<file path="config.mk">
export PLATFORM = ihp-sg13g2
export DESIGN_NAME = dup_range_gen
export DESIGN_NICKNAME = d
export VERILOG_FILES = /design/src/rtl/dup_range_gen.sv
export SDC_FILE = /design/constraint.sdc
export NUM_CORES = 1
export LEC_CHECK = 0
export ABC_AREA = 1
export BUFFER_PORTS_ARGS = -buffer_cell sg13g2_buf_4
export CAP_MARGIN = 40
export CORE_MARGIN = 20
export CORE_UTILIZATION = 35
export CTS_CLUSTER_SIZE = 7
export DETAILED_ROUTE_END_ITERATION = 16
export SYNTH_ARGS = -nofsm -noshare
export SYNTH_HDL_FRONTEND = slang
export SYNTH_SLANG_ARGS = --single-unit
</file>
<file path="constraint.sdc">
create_clock -name _clock -period 4.01 [get_ports _clock]
set_input_delay 0 -clock _clock [delete_from_list [all_inputs] [get_ports _clock]]
set_output_delay 0 -clock _clock [all_outputs]
set_load 0.02 [all_outputs]
</file>
<file path="src/rtl/dup_range_gen.sv">
// rtl/dup_range_gen.sv - emits each value of range(base, limit, step) twice over a valid/ready stream
// Optional simulation assertions: define DUP_RANGE_GEN_SVA_EN.
module dup_range_gen (
    input  logic               _clock,
    input  logic               _reset,
    input  logic               _start,
    input  logic               _ready,
    input  logic signed [31:0] base,
    input  logic signed [31:0] limit,
    input  logic signed [31:0] step,
    output logic               _done,
    output logic               _valid,
    output logic signed [31:0] _0
);

    typedef enum logic [1:0] {
        S_IDLE   = 2'd0,
        S_EMIT_A = 2'd1,
        S_EMIT_B = 2'd2
    } state_t;

    state_t             r_state;
    logic signed [31:0] r_i;
    logic signed [31:0] r_limit;
    logic signed [31:0] r_step;
    logic               r_done;
    logic               r_valid;
    logic signed [31:0] r_out;

    logic        w_start_ok;
    logic [32:0] w_sum;
    logic        w_fits;
    logic        w_next_ok;
    logic        w_fire;

    // A zero step is treated as an empty range so the block can never spin forever.
    function automatic logic in_range(input logic signed [31:0] v,
                                      input logic signed [31:0] l,
                                      input logic signed [31:0] s);
        if (s > 0)
            return v < l;
        else if (s < 0)
            return v > l;
        else
            return 1'b0;
    endfunction

    assign w_start_ok = in_range(base, limit, step);
    assign w_sum      = {r_i[31], r_i} + {r_step[31], r_step};
    assign w_fits     = (w_sum[32] == w_sum[31]);
    assign w_next_ok  = w_fits && in_range(w_sum[31:0], r_limit, r_step);
    assign w_fire     = r_valid && _ready;

    always_ff @(posedge _clock or negedge _reset) begin
        if (!_reset) begin
            r_state <= S_IDLE;
            r_i     <= '0;
            r_limit <= '0;
            r_step  <= '0;
            r_done  <= 1'b1;
            r_valid <= 1'b0;
            r_out   <= '0;
        end else begin
            case (r_state)
                S_IDLE: begin
                    if (_start) begin
                        r_i     <= base;
                        r_limit <= limit;
                        r_step  <= step;
                        if (w_start_ok) begin
                            r_state <= S_EMIT_A;
                            r_valid <= 1'b1;
                            r_done  <= 1'b0;
                            r_out   <= base;
                        end else begin
                            r_valid <= 1'b0;
                            r_done  <= 1'b1;
                        end
                    end
                end
                S_EMIT_A: begin
                    if (w_fire)
                        r_state <= S_EMIT_B;
                end
                S_EMIT_B: begin
                    if (w_fire) begin
                        // 33-bit sum: leaving the 32-bit range ends iteration instead of wrapping.
                        if (w_next_ok) begin
                            r_i     <= w_sum[31:0];
                            r_out   <= w_sum[31:0];
                            r_state <= S_EMIT_A;
                        end else begin
                            r_state <= S_IDLE;
                            r_valid <= 1'b0;
                            r_done  <= 1'b1;
                        end
                    end
                end
                default: begin
                    r_state <= S_IDLE;
                    r_valid <= 1'b0;
                    r_done  <= 1'b1;
                end
            endcase
        end
    end

    assign _done  = r_done;
    assign _valid = r_valid;
    assign _0     = r_out;

`ifdef DUP_RANGE_GEN_SVA_EN
    a_hold_stable: assert property (@(posedge _clock) disable iff (!_reset)
        (_valid && !_ready) |=> (_valid && $stable(_0)));
    a_done_valid_excl: assert property (@(posedge _clock) disable iff (!_reset)
        !(_done && _valid));
    a_start_drops_done: assert property (@(posedge _clock) disable iff (!_reset)
        (r_state == S_IDLE && _start && step != 0 && w_start_ok) |=> !_done);
`endif

endmodule

</file>
* Word-level counts from Yosys, hierarchy flattened
Index checks and enable logic that the tools add are counted.
** Word-level totals
- Output and inout port bits :: 34
- Flip-flop bits (word level) :: 132
- Bits of input ports :: 100
- Word-level logic and storage cells :: 62
** Operators by class
- $lt $le $gt $ge :: 8
- Mux-type cells :: 27
- Equal/unequal tests :: 9
- Bitwise logic cells :: 1
- Reductions and logical operators :: 9
- Add/subtract/negate cells :: 1
** Operators by type and width (count)
- $mux W32 :: 5
- $pmux W32 S2 :: 2
- $gt A32 B1 Y1 const B :: 2
- $gt A32 B32 Y1 :: 2
- $lt A32 B1 Y1 const B :: 2
- $lt A32 B32 Y1 :: 2
- $add A32 B32 Y33 :: 1
- $mux W1 :: 13
- $ne A2 B2 Y1 const B :: 6
- $reduce_and A4 Y1 :: 3
- $mux W2 :: 4
- $pmux W1 S3 :: 2
- $pmux W2 S3 :: 1
- $reduce_and A5 Y1 :: 1
- $eq A2 B1 Y1 const B :: 1
- $eq A2 B2 Y1 const B :: 1
- $logic_and A1 B1 Y1 :: 2
- $logic_not A2 Y1 :: 1
- $reduce_and A2 Y1 :: 1
- $reduce_bool A2 Y1 :: 1
- $eq A1 B1 Y1 :: 1
- $not A1 Y1 :: 1

* Depth between registers and ports, before layout
Gate-level depths: netlist of the first run.
- Depth in word-level cells :: 8
- Mapped depth :: 45
- Gate-level depth less buffers :: 44

* Worst setup path before layout of the first run
Ideal clock, no wire load.
- Kind :: register -> register
- Start point :: register r_i[0]
- End point :: register r_out[23] (netlist: _0[23])
- Setup time :: 119 ps
- Required time :: 3891 ps
- Path slack :: 1097 ps
- Period minus slack after synthesis :: 2913 ps
- Path buffers :: 2
- Arrival time :: 2795 ps
- Stages on the path, launching flop included :: 45
- Path through :: dfrbpq_1 > nand2_2 > o21ai_1 > nand2_2 > nand3_1 > nand3_1 > nand2_2 > nand2b_2 > nand2_1 > nand3_1 > nand2_2 > nand2_2 > nand2_2 > nand2_2 > nand2_2 > nand2_2 > nand2_2 > nand2_2 > [... 9 more ...] > nand2_2 > nand2_2 > nand2_2 > nand2_2 > xnor2_1 > xnor2_1 > nand2_2 > nor2_2 > nand2_2 > nand2_2 > nand2_2 > nand2_1 > nand3_1 > nand2_2 > buf_8 > buf_16 > nand3_1 > nand2_2
** Between the ends
- Cells in the longest elaborated chain, start to end :: 7
- Elaborated cells between the ends (all ways) :: 12
- Those cells by class :: add/sub (1); order compare (2); eq/ne (2); mux (5); reduce/logical (2)
** Ends and longest elaborated chain
- start: declaration :: RTL line 23 : logic signed [31:0] r_i;
- start signal: assignment :: RTL line 67 : r_i <= base;
- start signal: assignment :: RTL line 89 : r_i <= w_sum[31:0];
- $add A32 B32 Y33 * :: RTL line 49 : assign w_sum = {r_i[31], r_i} + {r_step[31], r_step};
- $gt A32 B32 Y1 :: RTL line 43 : return v > l;
- $mux W1 :: RTL line 42 : else if (s < 0)
- $mux W1 :: RTL line 40 : if (s > 0)
- $logic_and A1 B1 Y1 :: RTL line 51 : assign w_next_ok = w_fits && in_range(w_sum[31:0], r_limit, r_step);
- $ne A2 B2 Y1 (no line)
- $reduce_and A5 Y1 (no line)
- end signal: assignment :: RTL line 74 : r_out <= base;
- end signal: assignment :: RTL line 90 : r_out <= w_sum[31:0];
- end: declaration :: RTL line 28 : logic signed [31:0] r_out;
Every way passes the cells marked *; elsewhere a longest branch is shown, timed or not. The select of a mux whose other input is x is not followed.
A chain may end at the register's enable or synchronous reset.

* Worst setup path in the final report of the first run
- Start point :: register r_i[0]
- End point :: register r_out[24] (netlist: _0[24])
Same word-level chain as after synthesis.

==> results of run 1 <==
power breakdown:
part           internal [mW]  total (mW)  switching [mW]
Clock                   1.18        1.69           0.503
Combinational           1.61        4.01            2.40
Sequential              2.70        3.05           0.359
Total                   5.49        8.75            3.26
cells by family (layout without fill, tap and decap cells):
kind of cell / count (synthesis) / count (layout)
muxes: 32 / 32
AOI/OAI and AO/OA: 148 / 148
buffers and inverters: 167 / 483
xor gates and xnor gates: 35 / 35
and+or+nand+nor: 680 / 680
DFF: 132 / 132
path summary, 6_finish.rpt:
check	cells past startpoint	startpoint	slack, ps	end
worst min-delay path	5	base[24]	10	r_i[24]$_DFFE_PN0P_
worst max-delay path	43	r_i[0]$_DFFE_PN0P_	450	_0[24]$_DFFE_PN0P_
worst min register to register	2	_0[24]$_DFFE_PN0P_	290	_0[24]$_DFFE_PN0P_
max in group asynchronous	6	_reset	2750	r_limit[26]$_DFFE_PN0P_
min in group asynchronous	2	_reset	220	_0[3]$_DFFE_PN0P_
worst max register to register	43	r_i[0]$_DFFE_PN0P_	450	_0[24]$_DFFE_PN0P_
Yosys cell counts (10+ instances only):
cell / count
nor4_1: 22
nand2_1: 178
and2_1: 11
nand2b_1: 27
nand3_1: 92
xnor2_1: 24
a22oi_1: 18
nand2_2: 176
xor2_1: 11
mux2_1: 29
inv_1: 128
o21ai_1: 61
nor2b_1: 18
or2_1: 16
dfrbpq_1: 132
buf_8: 10
nor3_1: 10
buf_1: 23
nor2_1: 106
a21oi_1: 64
registers in the layout (all words and copies together) (netlist names):
name,flops
r_state,2
r_step,32
_done,1
_0,32
r_limit,32
_valid,1
r_i,32
routing by layer:
layer	up-vias	global-route usage	part of all wire
Metal1	4589	-	-
Metal2	4074	0.201	0.52
Metal3	197	0.135	0.45
Metal4	4	0.000531	0.030
Metal5	-	0	0.00022
critical path: cells and delay by family, from the launching register on:
family / cells / cell delay (ps)
flip-flops: 1 / 220
buffers and inverters: 2 / 410
AO/OA/AOI/OAI: 2 / 250
AND/OR/NAND/NOR: 39 / 2540
metrics by stage:
step | area, sq um | util | hold slack, ps | setup WS (ps)
floorplan | 16400 | - | 97.0 | 1100
global placement | 18200 | 0.398 | 170 | 563
detailed placement | 18200 | 0.398 | 171 | 463
CTS | 21300 | 0.465 | 0.773 | 440
global route | 21300 | 0.465 | 12.3 | 3.22
finish | 21300 | 0.465 | 14.3 | 450
what timing repair did:
| action | CTS | global route |
|---|---|---|
| resized for setup | 0 | 0 |
| endpoints found under the hold margin | 127 | 0 |
| hold buffers | 95 | 0 |
cell type report:
class	count	share of cell area
repair buffers	302	0.189
flip-flops and latches	132	0.304
multi-input cells	895	0.403
clock buffers	49	0.0707
clock inverters	4	0.00102
inverters	128	0.0327
==> key figures, run 1 <==
Logic synthesis
  – Library cells used by synthesis: 31
  – Syn Std Cell Area: around 16000 sq um
  – Ys Warns: 1
  – Primary FF master, synth: dfrbpq_1
  – Largest area contributor in the netlist: dfrbpq_1
  – Top-area cell type share of the netlist area: 0.394
  – Syn Nets: roughly 1300
  – Multiplexer share of the synthesized area: 0.0357
  – Post-synthesis sequential area ratio: 0.394
  – Synth area leaders: dfrbpq_1, nand2_2, nand2_1, nand3_1, nor2_1
  – Compound-gate portion of the synthesized area: 0.0849
  – Main combinational cell family by area after synthesis: simple AND/OR/NAND/NOR gates
  – Synth Instances: about 1200
  – Simple-gate share of the synthesized area: 0.371
  – Syn Area/Cell: between 10 and 15 sq um
  – Area share of xor/xnor cells in the synthesized design: 0.0310
  – Yosys reg bits: around 130

Critical path
  – CP max stage cell: dfrbpq_1
  – Critical Path Most Common Cell: nand2_2
  – Critical Path Source Type: register
  – CP max FO: 8
  – Critical path's largest stage delay: about 220 ps
  – Arrival @ worst endpoint: around 3800 ps
  – Critical path class: reg2reg
  – Crit end category: register
  – Critical Path RT: ~4300 ps

Drt
  – DRC viols: 0
  – Routed WL: slightly above 40 mm
  – Vias per std cell: about 5.9
  – Antenna viol nets, final: 0
  – Metal4 Wirelength: about 1.2 mm
  – Wire per inst: between 20 and 30 um
  – Initial DRC count: between 400 and 500
  – Metal3 wire len: 18.5 mm
  – Metal2 WL: about 21 mm
  – Via count: a little under 9000
  – DRT Pass-1 Iters: 5

Floorplan
  – Initial Util: 0.359
  – Top-level port count: between 100 and 150
  – Die ar.: between 60000 and 70000 sq um
  – N_taps: 0
  – Die Y: approximately 260 um
  – Die Wd: 257 um
  – Num rows: 56
  – Core area: between 40000 and 50000 sq um

Clocking
  – Root Buffer: buf_8
  – Maximum buffer depth of the clock tree: 3
  – Later-pin clock latency in the skew report: between 300 and 400 ps
  – CTS Buf Count: 49
  – CTS tree: done
  – H-tree depth: 5
  – Worst-path clk slew: approximately 20 ps
  – TritonCTS Sinks: 132
  – Setup Fix Bufs, Post-CTS: 0

Timing
  – Worst-Margin Slew: 558 ps
  – Slew margin rel.: 0.777
  – RSZ-0062 raised after global routing: no
  – Fin. Hold Viols: 0
  – Tcrit/Tclk final: 0.888
  – Clock Skews: 7.42 ps
  – FMAX: roughly 0.28 GHz
  – Final Max Slew Viols: 0
  – Final worst path period need: 3560 ps
  – Max-fanout violation count: 1
  – TNS Setup: 0 ps
  – Final setup vio count: 0

Cells and area
  – Commonest cells after routing, fill and taps aside: nand2_1, nand2_2, buf_4
  – Multi-input logic area: between 8000 and 9000 sq um
  – Area grow syn2layout: 29.7%
  – Register area: ~6500 sq um
  – Cell Count, Final, Fillers Out: 1510
  – Fillers: between 2000 and 3000
  – # diodes: 0
  – Layout Nets: around 1600
  – Fraction of layout instances using a drive strength above 1: 0.245
  – Commonest non-fill, non-tap cell in the layout: nand2_1

Min path
  – Min-Delay Path Class: in2reg

Pwr
  – Pleak: roughly 1700 nW
  – Max VDD drop: around 11000 uV
  – Pwr dens: 411 nW/um^2
  – Tot Pwr: about 9 mW

Global route
  – Total Routing Usage GR: 0.0824
  – First-pass GRT wire length: 62.0 mm
  – Largest net degree at the start of global routing: 17
  – Number of global-route vias before repair: ~9000
  – Antenna violations before repair: 0
  – Total grt overflow: 0

Place
  – HPWL after DPL: 32.5 mm
  – Cell count after placement: between 1000 and 1500
  – IO Port Bufs: around 130
  – Routability Congestion: about 0.54

Run
  – # Max-Cap Violations: 0

Outcome
  – Failing checks: max-fanout violations
  – Status: complete, but fails checks
(Power assumes the default switching activity.)
==> inputs of run 2 (changes only) <==
--- a/config.mk
+++ b/config.mk
@@ -8,10 +8,13 @@
 export ABC_AREA = 1
 export BUFFER_PORTS_ARGS = -buffer_cell sg13g2_buf_4
 export CAP_MARGIN = 40
+export CORE_ASPECT_RATIO = 0.6
 export CORE_MARGIN = 20
 export CORE_UTILIZATION = 35
 export CTS_CLUSTER_SIZE = 7
 export DETAILED_ROUTE_END_ITERATION = 16
+export SKIP_LAST_GASP = 1
+export SLEW_MARGIN = 30
 export SYNTH_ARGS = -nofsm -noshare
 export SYNTH_HDL_FRONTEND = slang
 export SYNTH_SLANG_ARGS = --single-unit
==> key figures, run 2 (synthesis results as in run 1) <==
Pwr
  – Pwr dens: 438 nW/um^2 (was 411 nW/um^2)
  – Max VDD drop: 20500 uV (was 11500 uV)
  – Pleak: 1670 nW (was 1700 nW)

Timing
  – Worst-Margin Slew: 524 ps (was 558 ps)
  – FMAX: 0.278 GHz (was 0.281 GHz)
  – Final setup vio count: 0 (unchanged)
  – Tcrit/Tclk final: 0.898 (was 0.888)
  – Max-fanout violation count: 1 (unchanged)
  – Clock Skews: 7.34 ps (was 7.42 ps)
  – Slew margin rel.: 0.791 (was 0.777)
  – Hold slack: 26.1 ps (was 14.3 ps)
  – Final worst path period need: 3600 ps (was 3560 ps)
  – Fin. Hold Viols: 0 (unchanged)
  – Final Max Slew Viols: 0 (unchanged)

Global route
  – Total Routing Usage GR: 0.0822 (was 0.0824)
  – Largest net degree at the start of global routing: 17 (unchanged)
  – Total grt overflow: 0 (unchanged)
  – Number of global-route vias before repair: 9176 (was 9018)
  – First-pass GRT wire length: 62.1 mm (was 62.0 mm)
  – Antenna violations before repair: 0 (unchanged)

Cells and area
  – # diodes: 0 (unchanged)
  – Register area: 6470 sq um (unchanged)
  – Fraction of layout instances using a drive strength above 1: 0.253 (was 0.245)
  – Cell Count, Final, Fillers Out: 1488 (was 1510)
  – Commonest non-fill, non-tap cell in the layout: nand2_1 (unchanged)
  – Commonest cells after routing, fill and taps aside: nand2_1, nand2_2, buf_4 (unchanged)
  – Fillers: 2663 (was 2704)
  – Multi-input logic area: 8570 sq um (unchanged)
  – Layout Nets: 1586 (was 1608)
  – Area grow syn2layout: 31.7% (was 29.7%)

Floorplan
  – Core area: 45400 sq um (was 45700 sq um)
  – Top-level port count: 134 (unchanged)
  – N_taps: 0 (unchanged)
  – Die Wd: 320 um (was 257 um)
  – Num rows: 43 (was 56)
  – Die ar.: 66400 sq um (was 65800 sq um)
  – Initial Util: 0.361 (was 0.359)
  – Die Y: 208 um (was 257 um)

Critical path
  – Arrival @ worst endpoint: 3770 ps (was 3810 ps)
  – Critical Path Most Common Cell: nand2_2 (unchanged)
  – Critical path class: reg2reg (unchanged)
  – Reg2Reg Launch Point: r_step[0]$_DFFE_PN0P_ (was r_i[0]$_DFFE_PN0P_)
  – CP max FO: 7 (was 8)
  – Critical Path Source Type: register (unchanged)
  – Critical path's largest stage delay: 220 ps (about the same)
  – CP max stage cell: dfrbpq_1 (unchanged)
  – Critical Path RT: 4180 ps (was 4260 ps)
  – R2r setup slk: 410 ps (was 450 ps)
  – FF-to-FF path depth: 45 (was 43)
  – R2R Path End: _0[2]$_DFFE_PN0P_ (was _0[24]$_DFFE_PN0P_)
  – Setup crit start: r_step[0]$_DFFE_PN0P_ (was r_i[0]$_DFFE_PN0P_)
  – Crit end category: register (unchanged)
  – Crit path to: _0[2]$_DFFE_PN0P_ (was _0[24]$_DFFE_PN0P_)

Drt
  – Metal4 Wirelength: 628 um (was 1.24 mm)
  – Routed WL: 41.1 mm (was 40.9 mm)
  – DRC viols: 0 (unchanged)
  – Via count: 8512 (was 8864)
  – DRT Pass-1 Iters: 4 (was 5)
  – Vias per std cell: 5.72 (was 5.87)
  – Initial DRC count: 312 (was 425)
  – Metal3 wire len: 22.2 mm (was 18.5 mm)
  – Metal2 WL: 18.3 mm (was 21.2 mm)
  – Antenna viol nets, final: 0 (unchanged)
  – Wire per inst: 27.6 um (was 27.1 um)

Clocking
  – TritonCTS Sinks: 132 (unchanged)
  – Later-pin clock latency in the skew report: 290 ps (was 380 ps)
  – H-tree depth: 5 (unchanged)
  – Root Buffer: buf_16 (was buf_8)
  – Maximum buffer depth of the clock tree: 3 (unchanged)
  – CTS Buf Count: 49 (unchanged)
  – CTS tree: done (unchanged)
  – Worst-path clk slew: 20 ps (about the same)

Place
  – Routability Congestion: 0.537 (was 0.540)
  – HPWL after DPL: 33.9 mm (was 32.5 mm)
  – IO Port Bufs: 133 (unchanged)
  – Cell count after placement: 1364 (was 1362)

Outcome
  – Status: complete, but fails checks (unchanged)
  – Failing checks: max-fanout violations (unchanged)

Run
  – # Max-Cap Violations: 0 (unchanged)

Min path
  – Min-Delay Path Class: in2reg (unchanged)
==> run 2: cell types whose count changed in the layout (fill, tap and decap cells not counted), sizes merged <==
cell and change:
dlygate4sd3 -28, buf +6
==> run 2: report_power, final <==
group	total [mW]	internal (mW)	switching [mW]
combinational	4.03	1.64	2.40
clock	2.38	1.77	0.609
sequential	3.06	2.70	0.361
==> run 2: how the worst min path moves through the flow <==
stage / from / to / cells past startpoint
finish: base[5] / r_i[5]$_DFFE_PN0P_ / 5
global route: base[3] / _0[3]$_DFFE_PN0P_ / 5
CTS: base[3] / _0[3]$_DFFE_PN0P_ / 5
detailed placement: limit[5] / r_limit[5]$_DFFE_PN0P_ / 3
global placement: limit[3] / r_limit[3]$_DFFE_PN0P_ / 3
floorplan: _reset / _0[0]$_DFFE_PN0P_ / 0
==> run 2: critical path, delay by kind of cell, from the launching register on <==
kind                   cells  cell delay (ps)
AO/OA/AOI/OAI              1              160
buffers and inverters      3              420
AND/OR/NAND/NOR           40             2560
flip-flops                 1              220
XOR/XNOR                   1              130
==> run 2: final cells by class <==
class	instances	area share
clock inverter	4	0.00101
clock buffer	49	0.103
sequential	132	0.299
timing repair buffer	280	0.168
multi-input combinational	895	0.397
inverter	128	0.0322
==> run 2: routing by layer <==
layer   up-vias  GRT usage  share of wire
Metal5        -          0              0
Metal2     3853      0.166           0.44
Metal3      112      0.162           0.54
Metal4        0          0          0.015
Metal1     4547          -              -
==> run 2: timing repair <==
item                       4_1_cts  5_1_grt
resized for setup                0        6
setup buffers                    0        4
hold endpoints to repair        68        0
setup endpoints to repair        0       28
hold buffers                    67        0
==> run 2: through the flow <==
step	util	setup TNS (ps)	power, mW	instance area [sq um]	worst slack, ps
finish	0.476	0	9.47	21600	410
global route	0.476	-3.24	10.1	21600	-3.24
CTS	0.475	0	9.44	21600	300
detailed placement	0.402	0	6.99	18200	290
global placement	0.402	0	6.92	18200	392
floorplan	-	0	6.13	16400	1100
==> inputs of run 3 (changes only) <==
--- a/config.mk
+++ b/config.mk
@@ -8,11 +8,14 @@
 export ABC_AREA = 1
 export BUFFER_PORTS_ARGS = -buffer_cell sg13g2_buf_4
 export CAP_MARGIN = 40
+export CELL_PAD_IN_SITES_DETAIL_PLACEMENT = 1
+export CELL_PAD_IN_SITES_GLOBAL_PLACEMENT = 1
 export CORE_ASPECT_RATIO = 0.6
 export CORE_MARGIN = 20
 export CORE_UTILIZATION = 35
 export CTS_CLUSTER_SIZE = 7
 export DETAILED_ROUTE_END_ITERATION = 16
+export PLACE_DENSITY_LB_ADDON = 0.1
 export SKIP_LAST_GASP = 1
 export SLEW_MARGIN = 30
 export SYNTH_ARGS = -nofsm -noshare
==> key figures, run 3 (synthesis results as in run 1) <==
Critical path
  – Setup crit start: r_i[0]$_DFFE_PN0P_ (was r_step[0]$_DFFE_PN0P_)
  – R2R Path End: _0[4]$_DFFE_PN0P_ (was _0[2]$_DFFE_PN0P_)
  – Stages on worst setup path: 42 (was 45)
  – R2r setup slk: 370 ps (was 410 ps)
  – Arrival @ worst endpoint: 3810 ps (was 3770 ps)
  – CP max FO: 8 (was 7)
  – FF-to-FF path depth: 42 (was 45)
  – Critical path's largest stage delay: 210 ps (was 220 ps)
  – Critical Path Source Type: register (unchanged)
  – Critical Path Most Common Cell: nand2_2 (unchanged)
  – Critical path class: reg2reg (unchanged)
  – Worst path top cell family by delay: simple AND/OR/NAND/NOR gates (unchanged)
  – Buf+Inv Stages, Crit Path: 4 (was 3)
  – Crit path to: _0[4]$_DFFE_PN0P_ (was _0[2]$_DFFE_PN0P_)
  – CP max stage cell: dfrbpq_1 (unchanged)
  – Critical Path RT: 4180 ps (about the same)
  – Crit end category: register (unchanged)
  – Reg2Reg Launch Point: r_i[0]$_DFFE_PN0P_ (was r_step[0]$_DFFE_PN0P_)

Global route
  – Total grt overflow: 0 (unchanged)
  – Number of global-route vias before repair: 9877 (was 9176)
  – Antenna violations before repair: 0 (unchanged)
  – Total Routing Usage GR: 0.0911 (was 0.0822)
  – First-pass GRT wire length: 68.8 mm (was 62.1 mm)
  – Largest net degree at the start of global routing: 17 (unchanged)

Pwr
  – Pleak: 1520 nW (was 1670 nW)
  – Pwr dens: 444 nW/um^2 (was 438 nW/um^2)
  – Max VDD drop: 16500 uV (was 20500 uV)
  – Tot Pwr: 9.72 mW (was 9.47 mW)

Floorplan
  – Die Y: 208 um (unchanged)
  – Die Wd: 320 um (unchanged)
  – Initial Util: 0.361 (unchanged)
  – Die ar.: 66400 sq um (unchanged)
  – N_taps: 0 (unchanged)
  – Top-level port count: 134 (unchanged)
  – Core area: 45400 sq um (unchanged)
  – Num rows: 43 (unchanged)

Timing
  – TNS Setup: 0 ps (unchanged)
  – Hold slack: 42.6 ps (was 26.1 ps)
  – Fin. Hold Viols: 0 (unchanged)
  – Clock Skews: 19.3 ps (was 7.34 ps)
  – Slew margin rel.: 0.745 (was 0.791)
  – Tcrit/Tclk final: 0.907 (was 0.898)
  – Final setup vio count: 0 (unchanged)
  – Worst-Margin Slew: 640 ps (was 524 ps)
  – Max-fanout violation count: 1 (unchanged)
  – FMAX: 0.275 GHz (was 0.278 GHz)
  – Final Max Slew Viols: 0 (unchanged)
  – Final worst path period need: 3640 ps (was 3600 ps)
  – RSZ-0062 raised after global routing: yes
  – Slack of the critical path: 374 ps (was 410 ps)

Place
  – HPWL after DPL: 37.5 mm (was 33.9 mm)
  – IO Port Bufs: 133 (unchanged)
  – Cell count after placement: 1365 (was 1364)
  – Routability Congestion: 0.501 (was 0.537)
  – Placed Area: 18200 sq um (about the same)
  – Setup WS pre-CTS: 242 ps (was 290 ps)

Run
  – # Max-Cap Violations: 0 (unchanged)

Outcome
  – Status: complete, but fails checks (unchanged)
  – Failing checks: max-fanout violations (unchanged)

Clocking
  – TritonCTS Sinks: 132 (unchanged)
  – Worst-path clk slew: 20 ps (about the same)
  – CTS Buf Count: 49 (unchanged)
  – Later-pin clock latency in the skew report: 300 ps (was 290 ps)
  – Root Buffer: buf_16 (unchanged)
  – H-tree depth: 5 (unchanged)
  – Maximum buffer depth of the clock tree: 3 (unchanged)
  – CTS tree: done (unchanged)

Drt
  – DRT Pass-1 Iters: 4 (unchanged)
  – DRC viols: 0 (unchanged)
  – Routed WL: 45.7 mm (was 41.1 mm)
  – Wire per inst: 30.3 um (was 27.6 um)
  – Antenna viol nets, final: 0 (unchanged)
  – Initial DRC count: 236 (was 312)
  – Via count: 8647 (was 8512)
  – Vias per std cell: 5.75 (was 5.72)

Cells and area
  – Cell Count, Final, Fillers Out: 1505 (was 1488)
  – Commonest non-fill, non-tap cell in the layout: nand2_2 (was nand2_1)
  – Fillers: 3111 (was 2663)
  – Fraction of layout instances using a drive strength above 1: 0.260 (was 0.253)
  – Area grow syn2layout: 33.2% (was 31.7%)
  – Post-Route Utilization: 0.481 (was 0.476)
  – Layout Nets: 1603 (was 1586)
  – Design area: 21900 sq um (was 21600 sq um)
  – Commonest cells after routing, fill and taps aside: nand2_2, nand2_1, buf_4 (was nand2_1, nand2_2, buf_4)
  – # diodes: 0 (unchanged)

Min path
  – Min-Delay Path Class: in2reg (unchanged)
  – Hold_sp: base[0] (was base[5])
run 3: tightest hold or removal path: stages:
cell     delay [ps]
buf_4            60
nor2_1           70
a21oi_1          70
nand3_1          50
nand2_1          40
run 3: how the worst min path moves through the flow:
stage	end	slack [ps]	cells past startpoint
final	_0[0]$_DFFE_PN0P_	40	5
after global routing	r_i[9]$_DFFE_PN0P_	20	4
after CTS	_0[10]$_DFFE_PN0P_	1	4
after detailed placement	r_step[9]$_DFFE_PN0P_	180	3
after global placement	r_limit[6]$_DFFE_PN0P_	170	3
after floorplan	_0[0]$_DFFE_PN0P_	100	0
run 3: cell type report:
class	count	area, sq um	area share
timing repair buffer	297	3870	0.177
clock inverter	4	21.8	0.000996
multi-input combinational	895	8580	0.393
clock buffer	49	2220	0.102
sequential	132	6470	0.296
inverter	128	697	0.0319
run 3: metal layers:
| metal | GRT usage | wire [um] | vias to the layer above | share of wire |
|---|---|---|---|---|
| Metal4 | 0.000396 | 237 | 0 | 0.0052 |
| Metal2 | 0.189 | 21500 | 4032 | 0.47 |
| Metal5 | 0 | 0 | - | 0 |
| Metal1 | - | - | 4575 | - |
| Metal3 | 0.176 | 23900 | 40 | 0.52 |
run 3: where the power goes:
| part | total (mW) | internal [mW] | switching [mW] |
|---|---|---|---|
| sequential | 3.06 | 2.70 | 0.357 |
| clock | 2.39 | 1.77 | 0.623 |
| combinational | 4.26 | 1.71 | 2.55 |
run 3: what timing repair did:
action                                  in CTS  in global routing
endpoints found under the setup margin       0                 59
endpoints found under the hold margin       73                  3
hold buffers                                69                  2
setup buffers                                0                 16
gates resized for setup                      0                 22
